File: src/rtl/ama_riscv_pipe_ctrl.sv
// Pipeline hazard controller: load-use stall, branch/JALR redirect flush,
// post-reset pipeline clear sequence and saturating stall/flush event counters.
//
// state   | meaning
// --------+-----------------------------------------------------------
// RST_SEQ | staged clearing of ID/EX/MEM after reset, hazards ignored
// RUN     | normal issue; load-use stall or redirect detection
// FLUSH   | second bubble of a redirect (synchronous imem latency)
module ama_riscv_pipe_ctrl (
  input  logic        clk,
  input  logic        rst,
  input  logic        load_inst_ex,
  input  logic [4:0]  rd_ex,
  input  logic [4:0]  rs1_id,
  input  logic [4:0]  rs2_id,
  input  logic        rs1_used_id,
  input  logic        rs2_used_id,
  input  logic        branch_inst_id,
  input  logic        bc_taken_id,
  input  logic        bp_taken_id,
  input  logic        jalr_id,
  input  logic        cnt_clr,
  output logic        stall_if,
  output logic        stall_id,
  output logic        clear_if,
  output logic        clear_id,
  output logic        clear_ex,
  output logic        clear_mem,
  output logic        pc_we,
  output logic        rst_seq_done,
  output logic [15:0] stall_cnt,
  output logic [15:0] flush_cnt
);

  typedef enum logic [1:0] {
    RST_SEQ = 2'd0,
    RUN     = 2'd1,
    FLUSH   = 2'd2
  } state_t;

  state_t      state_q, state_d;
  logic [2:0]  rst_seq_q, rst_seq_d;
  logic [15:0] stall_cnt_q, stall_cnt_d;
  logic [15:0] flush_cnt_q, flush_cnt_d;
  logic        load_use;
  logic        flush_req;
  logic        stall_ev;
  logic        flush_ev;

  assign load_use = load_inst_ex && (rd_ex != 5'd0) &&
                    ((rs1_used_id && (rs1_id == rd_ex)) ||
                     (rs2_used_id && (rs2_id == rd_ex)));

  assign flush_req = (branch_inst_id && (bc_taken_id != bp_taken_id)) || jalr_id;

  always_ff @(posedge clk or negedge rst) begin
    if (!rst) begin
      state_q     <= RST_SEQ;
      rst_seq_q   <= 3'b111;
      stall_cnt_q <= 16'd0;
      flush_cnt_q <= 16'd0;
    end else begin
      state_q     <= state_d;
      rst_seq_q   <= rst_seq_d;
      stall_cnt_q <= stall_cnt_d;
      flush_cnt_q <= flush_cnt_d;
    end
  end

  always_comb begin
    state_d      = state_q;
    rst_seq_d    = rst_seq_q;
    stall_if     = 1'b0;
    stall_id     = 1'b0;
    clear_if     = 1'b0;
    clear_id     = 1'b0;
    clear_ex     = 1'b0;
    clear_mem    = 1'b0;
    pc_we        = 1'b1;
    rst_seq_done = 1'b0;
    stall_ev     = 1'b0;
    flush_ev     = 1'b0;

    case (state_q)
      RST_SEQ: begin
        rst_seq_d = {rst_seq_q[1:0], 1'b0};
        clear_id  = rst_seq_q[0];
        clear_ex  = rst_seq_q[1];
        clear_mem = rst_seq_q[2];
        if (rst_seq_d == 3'b000) state_d = RUN;
      end
      RUN: begin
        rst_seq_done = 1'b1;
        // Load-use wins; a pending redirect is seen again once the bubble clears.
        if (load_use) begin
          stall_if = 1'b1;
          stall_id = 1'b1;
          clear_ex = 1'b1;
          pc_we    = 1'b0;
          stall_ev = 1'b1;
        end else if (flush_req) begin
          clear_if = 1'b1;
          flush_ev = 1'b1;
          state_d  = FLUSH;
        end
      end
      FLUSH: begin
        rst_seq_done = 1'b1;
        clear_if     = 1'b1;
        state_d      = RUN;
      end
      default: state_d = RST_SEQ;
    endcase

    // Reset is visible on the outputs immediately, not only after the flops settle.
    if (!rst) begin
      stall_if     = 1'b0;
      stall_id     = 1'b0;
      clear_if     = 1'b1;
      clear_id     = 1'b1;
      clear_ex     = 1'b1;
      clear_mem    = 1'b1;
      pc_we        = 1'b1;
      rst_seq_done = 1'b0;
      stall_ev     = 1'b0;
      flush_ev     = 1'b0;
    end
  end

  always_comb begin
    stall_cnt_d = stall_cnt_q;
    flush_cnt_d = flush_cnt_q;
    if (cnt_clr) begin
      stall_cnt_d = 16'd0;
      flush_cnt_d = 16'd0;
    end else begin
      if (stall_ev && (stall_cnt_q != 16'hFFFF)) stall_cnt_d = stall_cnt_q + 16'd1;
      if (flush_ev && (flush_cnt_q != 16'hFFFF)) flush_cnt_d = flush_cnt_q + 16'd1;
    end
  end

  assign stall_cnt = stall_cnt_q;
  assign flush_cnt = flush_cnt_q;

endmodule

File: config.mk
export PLATFORM = ihp-sg13g2
export DESIGN_NAME = ama_riscv_pipe_ctrl
export DESIGN_NICKNAME = d
export VERILOG_FILES = /design/src/rtl/ama_riscv_pipe_ctrl.sv
export SDC_FILE = /design/constraint.sdc
export NUM_CORES = 1
export LEC_CHECK = 0
export BUFFER_PORTS_ARGS = -buffer_cell sg13g2_buf_4
export CORE_MARGIN = 35
export CORE_UTILIZATION = 58
export CTS_CLUSTER_DIAMETER = 50
export DETAILED_ROUTE_END_ITERATION = 10
export GPL_TIMING_DRIVEN = 1
export PLACE_DENSITY = 0.88
export SLEW_MARGIN = 0
export SYNTH_ARGS = -nofsm -noshare
export SYNTH_HDL_FRONTEND = slang
export SYNTH_SLANG_ARGS = --single-unit
File: constraint.sdc
create_clock -name clk -period 3.02 [get_ports clk]
set_clock_uncertainty 0.15 [all_clocks]
set_input_delay 0.453 -clock clk [delete_from_list [all_inputs] [get_ports clk]]
set_output_delay 0.453 -clock clk [all_outputs]
set_load 0.03 [all_outputs]
* Yosys cells after proc, flatten, opt, wreduce, memory -nomap -nowiden
Index checks and enable logic that the tools add are counted.
** Word-level totals
- Output and inout port bits :: 40
- Register bits after elaboration :: 37
- Input bits :: 25
** Cells by class
- Mux-type cells :: 28
- Reduce and logical (&&, ||, !) cells :: 16
- Add/sub/neg operators :: 2
- Eq/ne operators :: 10
** Operators with widths (count)
- $mux 16 :: 4
- $add 16x1->16 const B :: 2
- $ne 16x16->1 const B :: 2
- $mux 1 :: 18
- $eq 5x5->1 :: 2
- $logic_and 1x1->1 :: 7
- $mux 2 :: 3
- $ne 2x2->1 const B :: 3
- $pmux 2 s3 :: 1
- $reduce_bool 5->1 :: 1
- $logic_not 2->1 :: 2
- $pmux 1 s2 :: 2
- $reduce_bool 2->1 :: 2
- $reduce_and 3->1 :: 1
- $eq 2x1->1 const B :: 1
- $eq 2x2->1 const B :: 1
- $logic_or 1x1->1 :: 2
- $reduce_or 2->1 :: 1
- $ne 1x1->1 :: 1

* Logic depth before layout (Yosys ltp)
Gate-level depths: netlist of run 1.
- Depth in word-level cells :: 10
- Mapped depth :: 8
- Gate-level depth less buffers :: 6

* Worst setup path after synthesis of run 1
No wires, ideal clock.
- Kind :: input to output
- Start :: in rd_ex[4]
- End :: out stall_if
- Slack :: 0.889 ns
- Cell stages on the path :: 8
- Data arrival time :: 1.528 ns
- Path through :: xor2_1 -> nor4_1 -> a22oi_1 -> buf_4 -> buf_4 -> or2_1 -> inv_1 -> buf_1
** Between the ends
- Cells in the longest elaborated chain, start to end :: 7
- Elaborated cells on any way between the ends :: 11
- Those cells by class :: eq/ne (2); mux (3); reduce/logical (6)
** Ends and longest elaborated chain
- start: declaration :: line 13 : input logic [4:0] rd_ex,
- $eq 5x5->1, on equally long branches :: line 51, 52
- $logic_and 1x1->1, on equally long branches :: line 51, 52
- $logic_or 1x1->1 :: line 51 : ((rs1_used_id && (rs1_id == rd_ex)) ||
- $logic_and 1x1->1 * :: line 50 : assign load_use = load_inst_ex && (rd_ex != 5'd0) &&
- $mux 1 * (3 in series)
- end: declaration :: line 23 : output logic stall_if,
Mark *: on every way between the ends. The rest lies on a longest branch, timed or not.

* Worst setup path after layout of run 1
- Start :: in rd_ex[1]
- End :: out clear_if
** Between the ends
- Cells in the longest elaborated chain, start to end :: 7
- Elaborated cells on any way between the ends :: 11
- Those cells by class :: eq/ne (2); mux (3); reduce/logical (6)
** Ends and longest elaborated chain
- $eq 5x5->1, on equally long branches :: line 51, 52
- $logic_and 1x1->1, on equally long branches :: line 51, 52
- $logic_or 1x1->1 :: line 51
- $logic_and 1x1->1 * :: line 50
- $mux 1 * :: line 95 : if (load_use) begin
- $pmux 1 s2 * :: line 84 : case (state_q)
- $mux 1 * :: line 116 : if (!rst) begin
- end: declaration :: line 25 : output logic clear_if,
Marked as above.

==> out/results.tsv, run 1 <==
metric	value	unit
Leak Pwr	0.127	µW
Slew Limit Fails	0	
Starting Density	60.5	%
CTS clock-pin slew for the worst setup and hold paths	0.04	ns
vias in the first global route	1961	
Initial DRC Count	106	
synthesized net count	268	
CTS tree	done	
DRT Pass-1 Iters	4	
num rows	21	
gr usage total	5.15	%
Final #Nets	348	
most common cell after layout, fill and taps aside	buf_4	
DIE AREA	23200	µm²
top post-synthesis cells by area	dfrbpq_1 46%, xnor2_1 6.3%, nor2_1 5.5%	
post-synth top area cell	dfrbpq_1	
CP startpoint	rd_ex[1]	
sequential fraction of the synthesis area	46.0	%
vias per inst	6.00	
initial antenna violation count	0	
# Max-Cap Violations	0	
post-CTS setup buffers	0	
wl on Metal2	4.82	mm
gr ovfl total	0	
Slew @ Worst Pin	0.345	ns
ANT nets after route	0	
first-pass GRT wire length	13.5	mm
Detail Placement HPWL	7.43	mm
reg2reg start	flush_cnt[0]	
Setup TNS	0	ns
startpoint types	primary input	
Root Buffer	buf_4	
CTS sink cnt	37	
R2R cell count	5	
wire per inst	27.4	µm
worst hold path depth	1	
P per Cell Area	211	nW/µm²
FILL cells	279	
IO Pins	65	
Peak VDD IR	0.00152	V
Final Hold Vio Count	0	
ratio of cells with drive above 1 in the final layout	24.1	%
post-route DRC violation count	0	
n_diodes	0	
most frequent cells in the layout	73 x buf_4, 37 x dfrbpq_1, 30 x nor2_1	
Avg Cell Area, Syn	16.2	µm²
Worst-Skew Late Latency	0.22	ns
final setup fails	0	
Die X	152	µm
RSZ-0062 raised after global routing	no	
WL final	8.87	mm
CTS max path bufs	2	
Synthesis Warnings	1	
H-tree level count	3	
via count	1943	
status	finished clean	
post-CTS sizing	0	
worst setup margin	0.786	ns
Setup CP Type	primary input to output pin	
Slew headroom	86.2	%
Setup WS pre-CTS	0.803	ns
port buffer count	64	
hold-fix buffers at CTS	0	
Tcrit/Tclk final	74.0	%
critical path arrival	1.63	ns
DP Cell Count	312	
Crit. End Element	output pin	
Tmin final	2.23	ns
CP max FO	8	
largest net degree at the start of global routing	9	
Hold WC Path Type	register to register	
number of library cell types mapped by synthesis	31	
Well-Tap Cells	0	
area of the mapped netlist	3940	µm²
Core ar.	6520	µm²
Min-Delay Startpoint	rst_seq_q[2]	
WP data required	2.42	ns
Syn Inst Count	243	
Placer Congestion	0.563	
Die H	152	µm
max-fanout violation count	0	
Area growth, synth to finish	27.6	%
Final Non-Filler Cells	324	
Num CTS Buffers	9	
DR WL Metal4	82	µm
Yosys reg bits	37	
Synth top area share	46.0	%
Routed Metal3 length	3.97	mm
f_max	448	MHz
-- worst max-delay path, stage by stage --
cell and delay (ns):
buf_4 0.06, xor2_1 0.10, nor4_1 0.18, a22oi_1 0.14, buf_1 0.17, o21ai_1 0.22
nor2_1 0.08, nand3b_1 0.11, buf_4 0.11
-- sequential cells by signal (all words and copies together), names as in the netlist --
signal,cells
stall_cnt,16
state_q,2
rst_seq_q,3
flush_cnt,16
-- where the power goes --
group          switching (µW)  internal, µW
clock                     108           112
combinational            83.2          67.8
sequential               14.8           677
-- cells by family (layout without fill, tap and decap cells) --
family / after synthesis / after routing / synth area share [%]
xor+xnor: 26 / 26 / 9.57
compound gates: 27 / 27 / 6.53
simple gates: 118 / 118 / 29.4
mux: 8 / 8 / 3.68
flops: 37 / 37 / 46.0
buf+inv: 27 / 108 / 4.83
-- path summary, 6_finish.rpt --
check	slack [ns]	to
max	0.79	clear_if
min	0.17	rst_seq_q[2]
max reg2reg	1.38	flush_cnt[10]
min reg2reg	0.17	rst_seq_q[2]
max in group asynchronous	1.69	stall_cnt[3]
min in group asynchronous	0.29	state_q[1]
-- stage by stage --
step	utilization (%)	hold slack [ns]	cell area [µm²]	power, µW
CTS	77.2	0.175	5030	1070
global route	77.2	0.184	5030	1100
detailed placement	74.9	0.162	4880	849
floorplan	-	0.135	3940	786
finish	77.2	0.172	5030	1060
global placement	74.9	0.154	4880	845
-- Yosys cell counts --
cell	count
a21o_1	1
or2_1	6
and3_1	1
xor2_1	9
or4_1	4
buf_2	2
and2_1	3
nand3b_1	1
nor2_1	30
and4_1	2
mux2_1	8
nand2_1	8
nand2b_1	4
nor2b_1	6
a221oi_1	1
inv_1	17
nand4_1	11
a21oi_1	10
o21ai_1	13
nor3_2	1
buf_4	3
a22oi_1	2
nor4_2	3
nor4_1	12
buf_1	5
nand3_1	6
or3_1	7
dfrbpq_1	37
nor3_1	12
or3_2	1
xnor2_1	17
-- layer usage --
| layer | track usage [%] | share of wire, % |
|---|---|---|
| Metal4 | 0 | 0.92 |
| Metal3 | 8.05 | 45 |
| Metal5 | 0 | 0 |
| Metal2 | 13.1 | 54 |
-- layout make-up --
type                    count  area [µm²]  area share, %
clock buffers               9         131           2.60
clock inverters             3        16.3          0.325
multi-input cells         179        1940           38.6
flip-flops and latches     37        1810           36.0
inverters                  17        92.5           1.84
repair buffers             79        1040           20.6
(Power assumes the default switching activity.)
==> run 2, diff against run 1 <==
--- a/config.mk
+++ b/config.mk
@@ -5,13 +5,14 @@
 export SDC_FILE = /design/constraint.sdc
 export NUM_CORES = 1
 export LEC_CHECK = 0
+export ABC_AREA = 1
 export BUFFER_PORTS_ARGS = -buffer_cell sg13g2_buf_4
 export CORE_MARGIN = 35
-export CORE_UTILIZATION = 58
+export CORE_UTILIZATION = 49
 export CTS_CLUSTER_DIAMETER = 50
 export DETAILED_ROUTE_END_ITERATION = 10
 export GPL_TIMING_DRIVEN = 1
-export PLACE_DENSITY = 0.88
+export PLACE_DENSITY = 0.78
 export SLEW_MARGIN = 0
 export SYNTH_ARGS = -nofsm -noshare
 export SYNTH_HDL_FRONTEND = slang
==> constraint.sdc (replaced) <==
create_clock -name clk -period 1.9 [get_ports clk]
set_clock_uncertainty 0.15 [all_clocks]
set_input_delay 0.285 -clock clk [delete_from_list [all_inputs] [get_ports clk]]
set_output_delay 0.285 -clock clk [all_outputs]
set_load 0.03 [all_outputs]
==> run 2 against run 1 <==
  * Sequential power up 58%
  * Count of clock-buffer cells in the layout unchanged
  * Area after synthesis up 5.6%
  * Critical path type is now register to register
  * Largest cell class unchanged
  * Largest power group unchanged
==> out/results.tsv, run 2 <==
metric	value	unit	change
largest net degree at the start of global routing	9		unchanged
wire per inst	23.7	µm	was 27.4 µm
post-synth top area cell	dfrbpq_1		unchanged
first-pass GRT wire length	14.9	mm	was 13.5 mm
Worst-Skew Late Latency	0.22	ns	about the same
area of the mapped netlist	4160	µm²	was 3940 µm²
gr usage total	5.04	%	was 5.15%
max-fanout violation count	0		unchanged
Well-Tap Cells	0		unchanged
RSZ-0062 raised after global routing	yes		was no
CTS tree	done		unchanged
reg2reg start	stall_cnt[0]		was flush_cnt[0]
ratio of cells with drive above 1 in the final layout	24.4	%	was 24.1%
Peak VDD IR	0.00247	V	was 0.00152 V
DRT Pass-1 Iters	5		was 4
Slew Limit Fails	0		unchanged
Design Area, Final	5530	µm²	was 5030 µm²
Leak Pwr	0.184	µW	was 0.127 µW
Core ar.	7970	µm²	was 6520 µm²
most common cell in the synthesized netlist	nand2_1		was dfrbpq_1
startpoint types	register		was primary input
Critical R2R Capture	stall_cnt[1]		was flush_cnt[10]
critical path arrival	1.84	ns	was 1.63 ns
CTS sink cnt	37		unchanged
most frequent cells in the layout	77 x buf_4, 54 x nand2_1, 45 x inv_1		was 73 x buf_4, 37 x dfrbpq_1, 30 x nor2_1
vias per inst	5.60		was 6.00
Syn Inst Count	320		was 243
initial antenna violation count	0		unchanged
most common cell after layout, fill and taps aside	buf_4		unchanged
Routed Metal3 length	3.81	mm	was 3.97 mm
Avg Cell Area, Syn	13.0	µm²	was 16.2 µm²
sequential fraction of the synthesis area	43.5	%	was 46.0%
gr ovfl total	0		unchanged
Main synth FF type	dfrbpq_1		unchanged
Slew @ Worst Pin	0.262	ns	was 0.345 ns
DP Cell Count	404		was 312
via count	2385		was 1943
Setup CP Type	register to register		was primary input to output pin
Root Buffer	buf_4		unchanged
Yosys reg bits	37		unchanged
DIE AREA	26300	µm²	was 23200 µm²
P per Cell Area	304	nW/µm²	was 211 nW/µm²
CTS max path bufs	2		unchanged
top post-synthesis cells by area	dfrbpq_1 44%, nand2_1 11%, nor2_1 7.7%		was dfrbpq_1 46%, xnor2_1 6.3%, nor2_1 5.5%
n_diodes	0		unchanged
Die H	162	µm	was 152 µm
Hold WC Path Type	primary input to register		was register to register
synthesized net count	345		was 268
number of library cell types mapped by synthesis	21		was 31
worst hold margin	0.0592	ns	was 0.172 ns
Synthesis Warnings	1		unchanged
WP data required	1.86	ns	was 2.42 ns
Final #Nets	450		was 348
largest family of logic cells by synthesized area	simple AND/OR/NAND/NOR gates		unchanged
Detail Placement HPWL	8.26	mm	was 7.43 mm
XOR/XNOR share of the synthesized area	2.79	%	was 9.57%
WHS Endpoint	stall_cnt[15]		was rst_seq_q[2]
Synth top area share	43.5	%	was 46.0%
Min-Delay Startpoint	cnt_clr		was rst_seq_q[2]
R2R cell count	12		was 5
proportion of synthesized area in mux cells	0	%	was 3.68%
Starting Density	52.2	%	was 60.5%
ANT nets after route	0		unchanged
CP max FO	5		was 8
WL final	10.1	mm	was 8.87 mm
num rows	23		was 21
CTS clock-pin slew for the worst setup and hold paths	0.04	ns	about the same
wl on Metal2	5.95	mm	was 4.82 mm
vias in the first global route	2251		was 1961
DR WL Metal4	321	µm	was 82 µm
top cells by count, synth	65 x nand2_1, 44 x nor2_1, 42 x inv_1, 37 x dfrbpq_1, 30 x nand3_1		was 37 x dfrbpq_1, 30 x nor2_1, 17 x inv_1, 17 x xnor2_1, 13 x o21ai_1
Area growth, synth to finish	32.9	%	was 27.6%
R2R Setup Slk	0.02	ns	was 1.38 ns
Pwr Total	1680	µW	was 1060 µW
Crit. End Element	register		was output pin
Compound-Gate Fraction of Synth Area	5.41	%	was 6.53%
Tmin final	1.88	ns	
Initial DRC Count	136		was 106
Die X	162	µm	was 152 µm
status	finished clean		unchanged
worst hold path depth	2		was 1
f_max	532	MHz	
Final Hold Vio Count	0		unchanged
Placer Congestion	0.489		was 0.563
final setup fails	0		unchanged
Simple-Gate Fraction of Synth Area	39.8	%	was 29.4%
Tcrit/Tclk final	98.9	%	
Num CTS Buffers	9		unchanged
Final Non-Filler Cells	426		was 324
# Max-Cap Violations	0		unchanged
port buffer count	64		unchanged
Slew headroom	89.6	%	was 86.2%
hold-fix buffers at CTS	0		unchanged
H-tree level count	3		unchanged
post-route DRC violation count	0		unchanged
Post-DP Area	5240	µm²	was 4880 µm²
IO Pins	65		unchanged
run 2: cell types whose count changed in the layout (fill, tap and decap cells not counted), moves of 6 or more:
cell / before / now
nand2_2: 0 / 15
buf_1: 15 / 38
a21oi_1: 10 / 16
inv_1: 20 / 45
nand2_1: 8 / 54
nand3_1: 6 / 30
o21ai_1: 13 / 4
or2_1: 6 / 0
nor4_1: 12 / 2
nor2_1: 30 / 44
or3_1: 7 / 0
nor3_1: 12 / 23
xnor2_1: 17 / 2
mux2_1: 8 / 0
run 2: where the power goes:
| part | switching [µW] | internal [µW] |
|---|---|---|
| clock network | 174 | 178 |
| registers | 10.7 | 1080 |
| logic | 149 | 92.0 |
run 2: layout make-up:
cell class | instances | area, µm²
fillers | 415 | 2440
clock buffers | 9 | 131
multi-input cells | 227 | 2040
inverters | 42 | 229
flip-flops and latches | 37 | 1820
clock inverters | 3 | 16.3
repair buffers | 108 | 1300
run 2: kinds of logic after synthesis:
logic type | count (synthesis)
buffers and inverters | 56
flip-flops | 37
XOR/XNOR | 8
AO/OA/AOI/OAI | 23
AND/OR/NAND/NOR | 196
run 2: stage by stage:
stage	utilization [%]	setup WS, ns	setup TNS [ns]
floorplan	-	0.0249	0
global placement	65.7	0.133	0
detailed placement	65.7	0.0139	0
CTS	67.6	0.00159	0
global route	69.4	-0.136	-1.67
finish	69.4	0.0201	0
run 2: how the worst max path moves through the flow:
stage,startpoint,end,cells after the start
final,stall_cnt[0],stall_cnt[1],12
after global placement,stall_cnt[2],stall_cnt[7],11
after floorplan,flush_cnt[0],flush_cnt[4],12
after CTS,stall_cnt[2],stall_cnt[11],11
after detailed placement,stall_cnt[2],stall_cnt[11],11
after global routing,stall_cnt[0],stall_cnt[2],12
run 2: repair_timing:
| action | 4_1_cts | 5_1_grt |
|---|---|---|
| endpoints found under the setup margin | 0 | 19 |
| setup buffers | 0 | 10 |
| hold endpoints to repair | 0 | 0 |
| gates resized for setup | 0 | 20 |
run 2: critical path, stage by stage (launching register included):
cell and delay, ns:
dfrbpq_2 0.19, nand2_2 0.06, nor3_2 0.14, nand4_1 0.23, nor3_2 0.16, nand4_1 0.17, nor3_2 0.14, nand3_1 0.15
nand2_2 0.08, nand2_2 0.10, buf_1 0.12, nand2_1 0.04, nand2_1 0.04
run 2: routing by layer:
metal / vias up / GRT usage (%) / part of all wire (%)
Metal1: 1275 / - / -
Metal2: 1057 / 13.6 / 59
Metal3: 53 / 7.25 / 38
Metal4: 0 / 0 / 3.2
Metal5: - / 0 / 0
==> run 3, diff against run 2 <==
==> constraint.sdc (replaced) <==
create_clock -name clk -period 1.9 [get_ports clk]
set_clock_uncertainty 0.15 [all_clocks]
set_input_delay 0.095 -clock clk [delete_from_list [all_inputs] [get_ports clk]]
set_output_delay 0.095 -clock clk [all_outputs]
set_load 0.03 [all_outputs]
==> run 3 against run 2 <==
  * The flow now finishes with violations (setup timing)
  * Count of clock-buffer cells in the layout unchanged
  * Largest power group unchanged
  * Sequential cell count did not move
  * Register-to-register slack worse by 0.099 ns
  * Core utilization rose by 3.6 points
  * Largest cell class unchanged
  * Non-clock buffer count is 42 higher
  * Clock power is 5% higher
  * Critical path depth increased by 10
  * Total power grew 1.1%
==> out/results.tsv, run 3 (same netlist as run 2, synthesis figures left out) <==
metric	value	unit	change
CTS clock-pin slew for the worst setup and hold paths	0.04	ns	about the same
initial antenna violation count	0		unchanged
Peak VDD IR	0.00378	V	was 0.00247 V
WP data required	1.86	ns	about the same
Clock power frac	21.8	%	was 21.0%
Post-Route Utilization	73.0	%	was 69.4%
Final #Nets	492		was 450
Well-Tap Cells	0		unchanged
ratio of cells with drive above 1 in the final layout	19.9	%	was 24.4%
Slew Limit Fails	0		unchanged
CP max FO	4		was 5
most common cell after layout, fill and taps aside	buf_1		was buf_4
f_max	505	MHz	was 532 MHz
Core ar.	7970	µm²	unchanged
wire per inst	25.0	µm	was 23.7 µm
CTS sink cnt	37		unchanged
DRT Pass-1 Iters	4		was 5
Setup TNS	-0.123	ns	was 0 ns
Leak Pwr	0.177	µW	was 0.184 µW
largest net degree at the start of global routing	9		unchanged
DIE AREA	26300	µm²	unchanged
Slowest-stage cell, CP	dfrbpq_2		was nand4_1
num rows	23		unchanged
Setup CP Type	register to register		unchanged
n_diodes	0		unchanged
Tcrit/Tclk final	104	%	was 98.9%
worst setup margin	-0.0787	ns	was 0.0201 ns
first-pass GRT wire length	15.7	mm	was 14.9 mm
Num CTS Buffers	9		unchanged
gr usage total	5.29	%	was 5.04%
CTS tree	done		unchanged
Worst-Skew Late Latency	0.22	ns	about the same
Slew @ Worst Pin	0.303	ns	was 0.262 ns
status	finished with violations		was finished clean
Starting Density	52.2	%	unchanged
Final Hold Vio Count	0		unchanged
Tmin final	1.98	ns	was 1.88 ns
critical path arrival	1.93	ns	was 1.84 ns
Crit. End Element	register		unchanged
CTS max path bufs	2		unchanged
IO Pins	65		unchanged
most frequent cells in the layout	77 x buf_1, 75 x buf_4, 65 x nand2_1		was 77 x buf_4, 54 x nand2_1, 45 x inv_1
CP dominant cell by count	buf_1		
via count	2712		was 2385
gr ovfl total	0		unchanged
sw power	350	µW	was 334 µW
Slew headroom	87.9	%	was 89.6%
ANT nets after route	0		unchanged
RSZ-0062 raised after global routing	yes		unchanged
WL final	11.7	mm	was 10.1 mm
# Max-Cap Violations	0		unchanged
grt Metal4 use	0	%	unchanged
P per Cell Area	292	nW/µm²	was 304 nW/µm²
Root Buffer	buf_4		unchanged
Initial DRC Count	268		was 136
max incr delay on CP	0.22	ns	was 0.23 ns
post-route DRC violation count	0		unchanged
Metal2 usage	14.2	%	was 13.6%
Metal3 global-route usage	7.61	%	was 7.25%
switching part of the total	20.6	%	was 19.9%
failing checks	setup timing		
Hold WC Path Type	primary input to register		unchanged
startpoint types	register		unchanged
Placer Congestion	0.490		was 0.489
gr busiest metal	Metal2		unchanged
H-tree level count	3		unchanged
Comb pwr share	14.5	%	was 14.4%
Detail Placement HPWL	8.45	mm	was 8.26 mm
Area growth, synth to finish	39.8	%	was 32.9%
port buffer count	64		unchanged
Die X	162	µm	unchanged
Internal	1350	µW	about the same
crit path cell chain	buf_1, buf_1, buf_1, buf_1, buf_1, buf_1, buf_1, buf_1, buf_1, buf_1, buf_1, buf_1, buf_1, buf_1, buf_1, buf_1, buf_1, buf_1, buf_1, buf_1, nand3_1, nand2_1		was nand2_2, nor3_2, nand4_1, nor3_2, nand4_1, nor3_2, nand3_1, nand2_2, nand2_2, buf_1, nand2_1, nand2_1
vias per inst	5.79		was 5.60
Die H	162	µm	unchanged
max-fanout violation count	0		unchanged
sequential share of power	63.7	%	was 64.7%
final setup fails	5		was 0
vias in the first global route	2331		was 2251
run 3: cell count changes in the layout (fill, tap and decap cells not counted), sizes merged:
cell	previous run	this run
buf	117	157
dlygate4sd3	0	2
run 3: repair_timing:
| item | CTS | global route |
|---|---|---|
| hold endpoints to repair | 6 | 0 |
| setup buffers | 0 | 52 |
| resized for setup | 0 | 9 |
| hold buffers | 2 | 0 |
| endpoints found under the setup margin | 0 | 15 |
run 3: layout make-up:
class | count | area [µm²]
fill | 364 | 2150
multi-input combinational | 227 | 2000
sequential | 37 | 1820
timing repair buffer | 150 | 1620
inverter | 42 | 229
clock buffer | 9 | 131
clock inverter | 3 | 16.3
run 3: metrics by stage:
stage	hold WS [ns]	cells	cell area [µm²]	worst slack (ns)	total power (µW)
after floorplan	0.0420	320	4160	0.0249	1220
after global placement	0.0876	403	5230	0.155	1330
after detailed placement	0.0888	403	5230	0.0179	1330
after CTS	0.00722	417	5410	0.0114	1700
after global routing	0.0261	468	5820	-0.211	1760
final	0.0203	468	5820	-0.0787	1700
run 3: worst max-delay path: cells and delay by family (launching register included):
kind	cells	cell delay, ns
DFF	1	0.22
and+or+nand+nor	2	0.14
buffers and inverters	20	1.36
run 3: worst paths after layout:
check / depth (start not counted) / to / start / slack [ns]
max in group asynchronous: 5 / flush_cnt[10] / rst / 0.54
worst max-delay path: 22 / stall_cnt[1] / stall_cnt[1] / -0.08
worst max register to register: 22 / stall_cnt[1] / stall_cnt[1] / -0.08
worst min-delay path: 5 / state_q[0] / jalr_id / 0.02
worst min register to register: 2 / rst_seq_q[1] / rst_seq_q[1] / 0.14
min in group asynchronous: 2 / stall_cnt[10] / rst / 0.29
run 3: power by group through the flow:
stage               Combinational (µW)  Sequential (µW)  Clock, µW
detailed placement                 234             1100          0
global placement                   232             1100          0
finish                             246             1080        370
CTS                                238             1080        376
floorplan                          121             1100          0
global route                       268             1080        409
run 3: metal layers:
layer	wire (µm)	share of wire, %
Metal5	48	0.41
Metal4	950	8.1
Metal3	4350	37
Metal2	6360	54
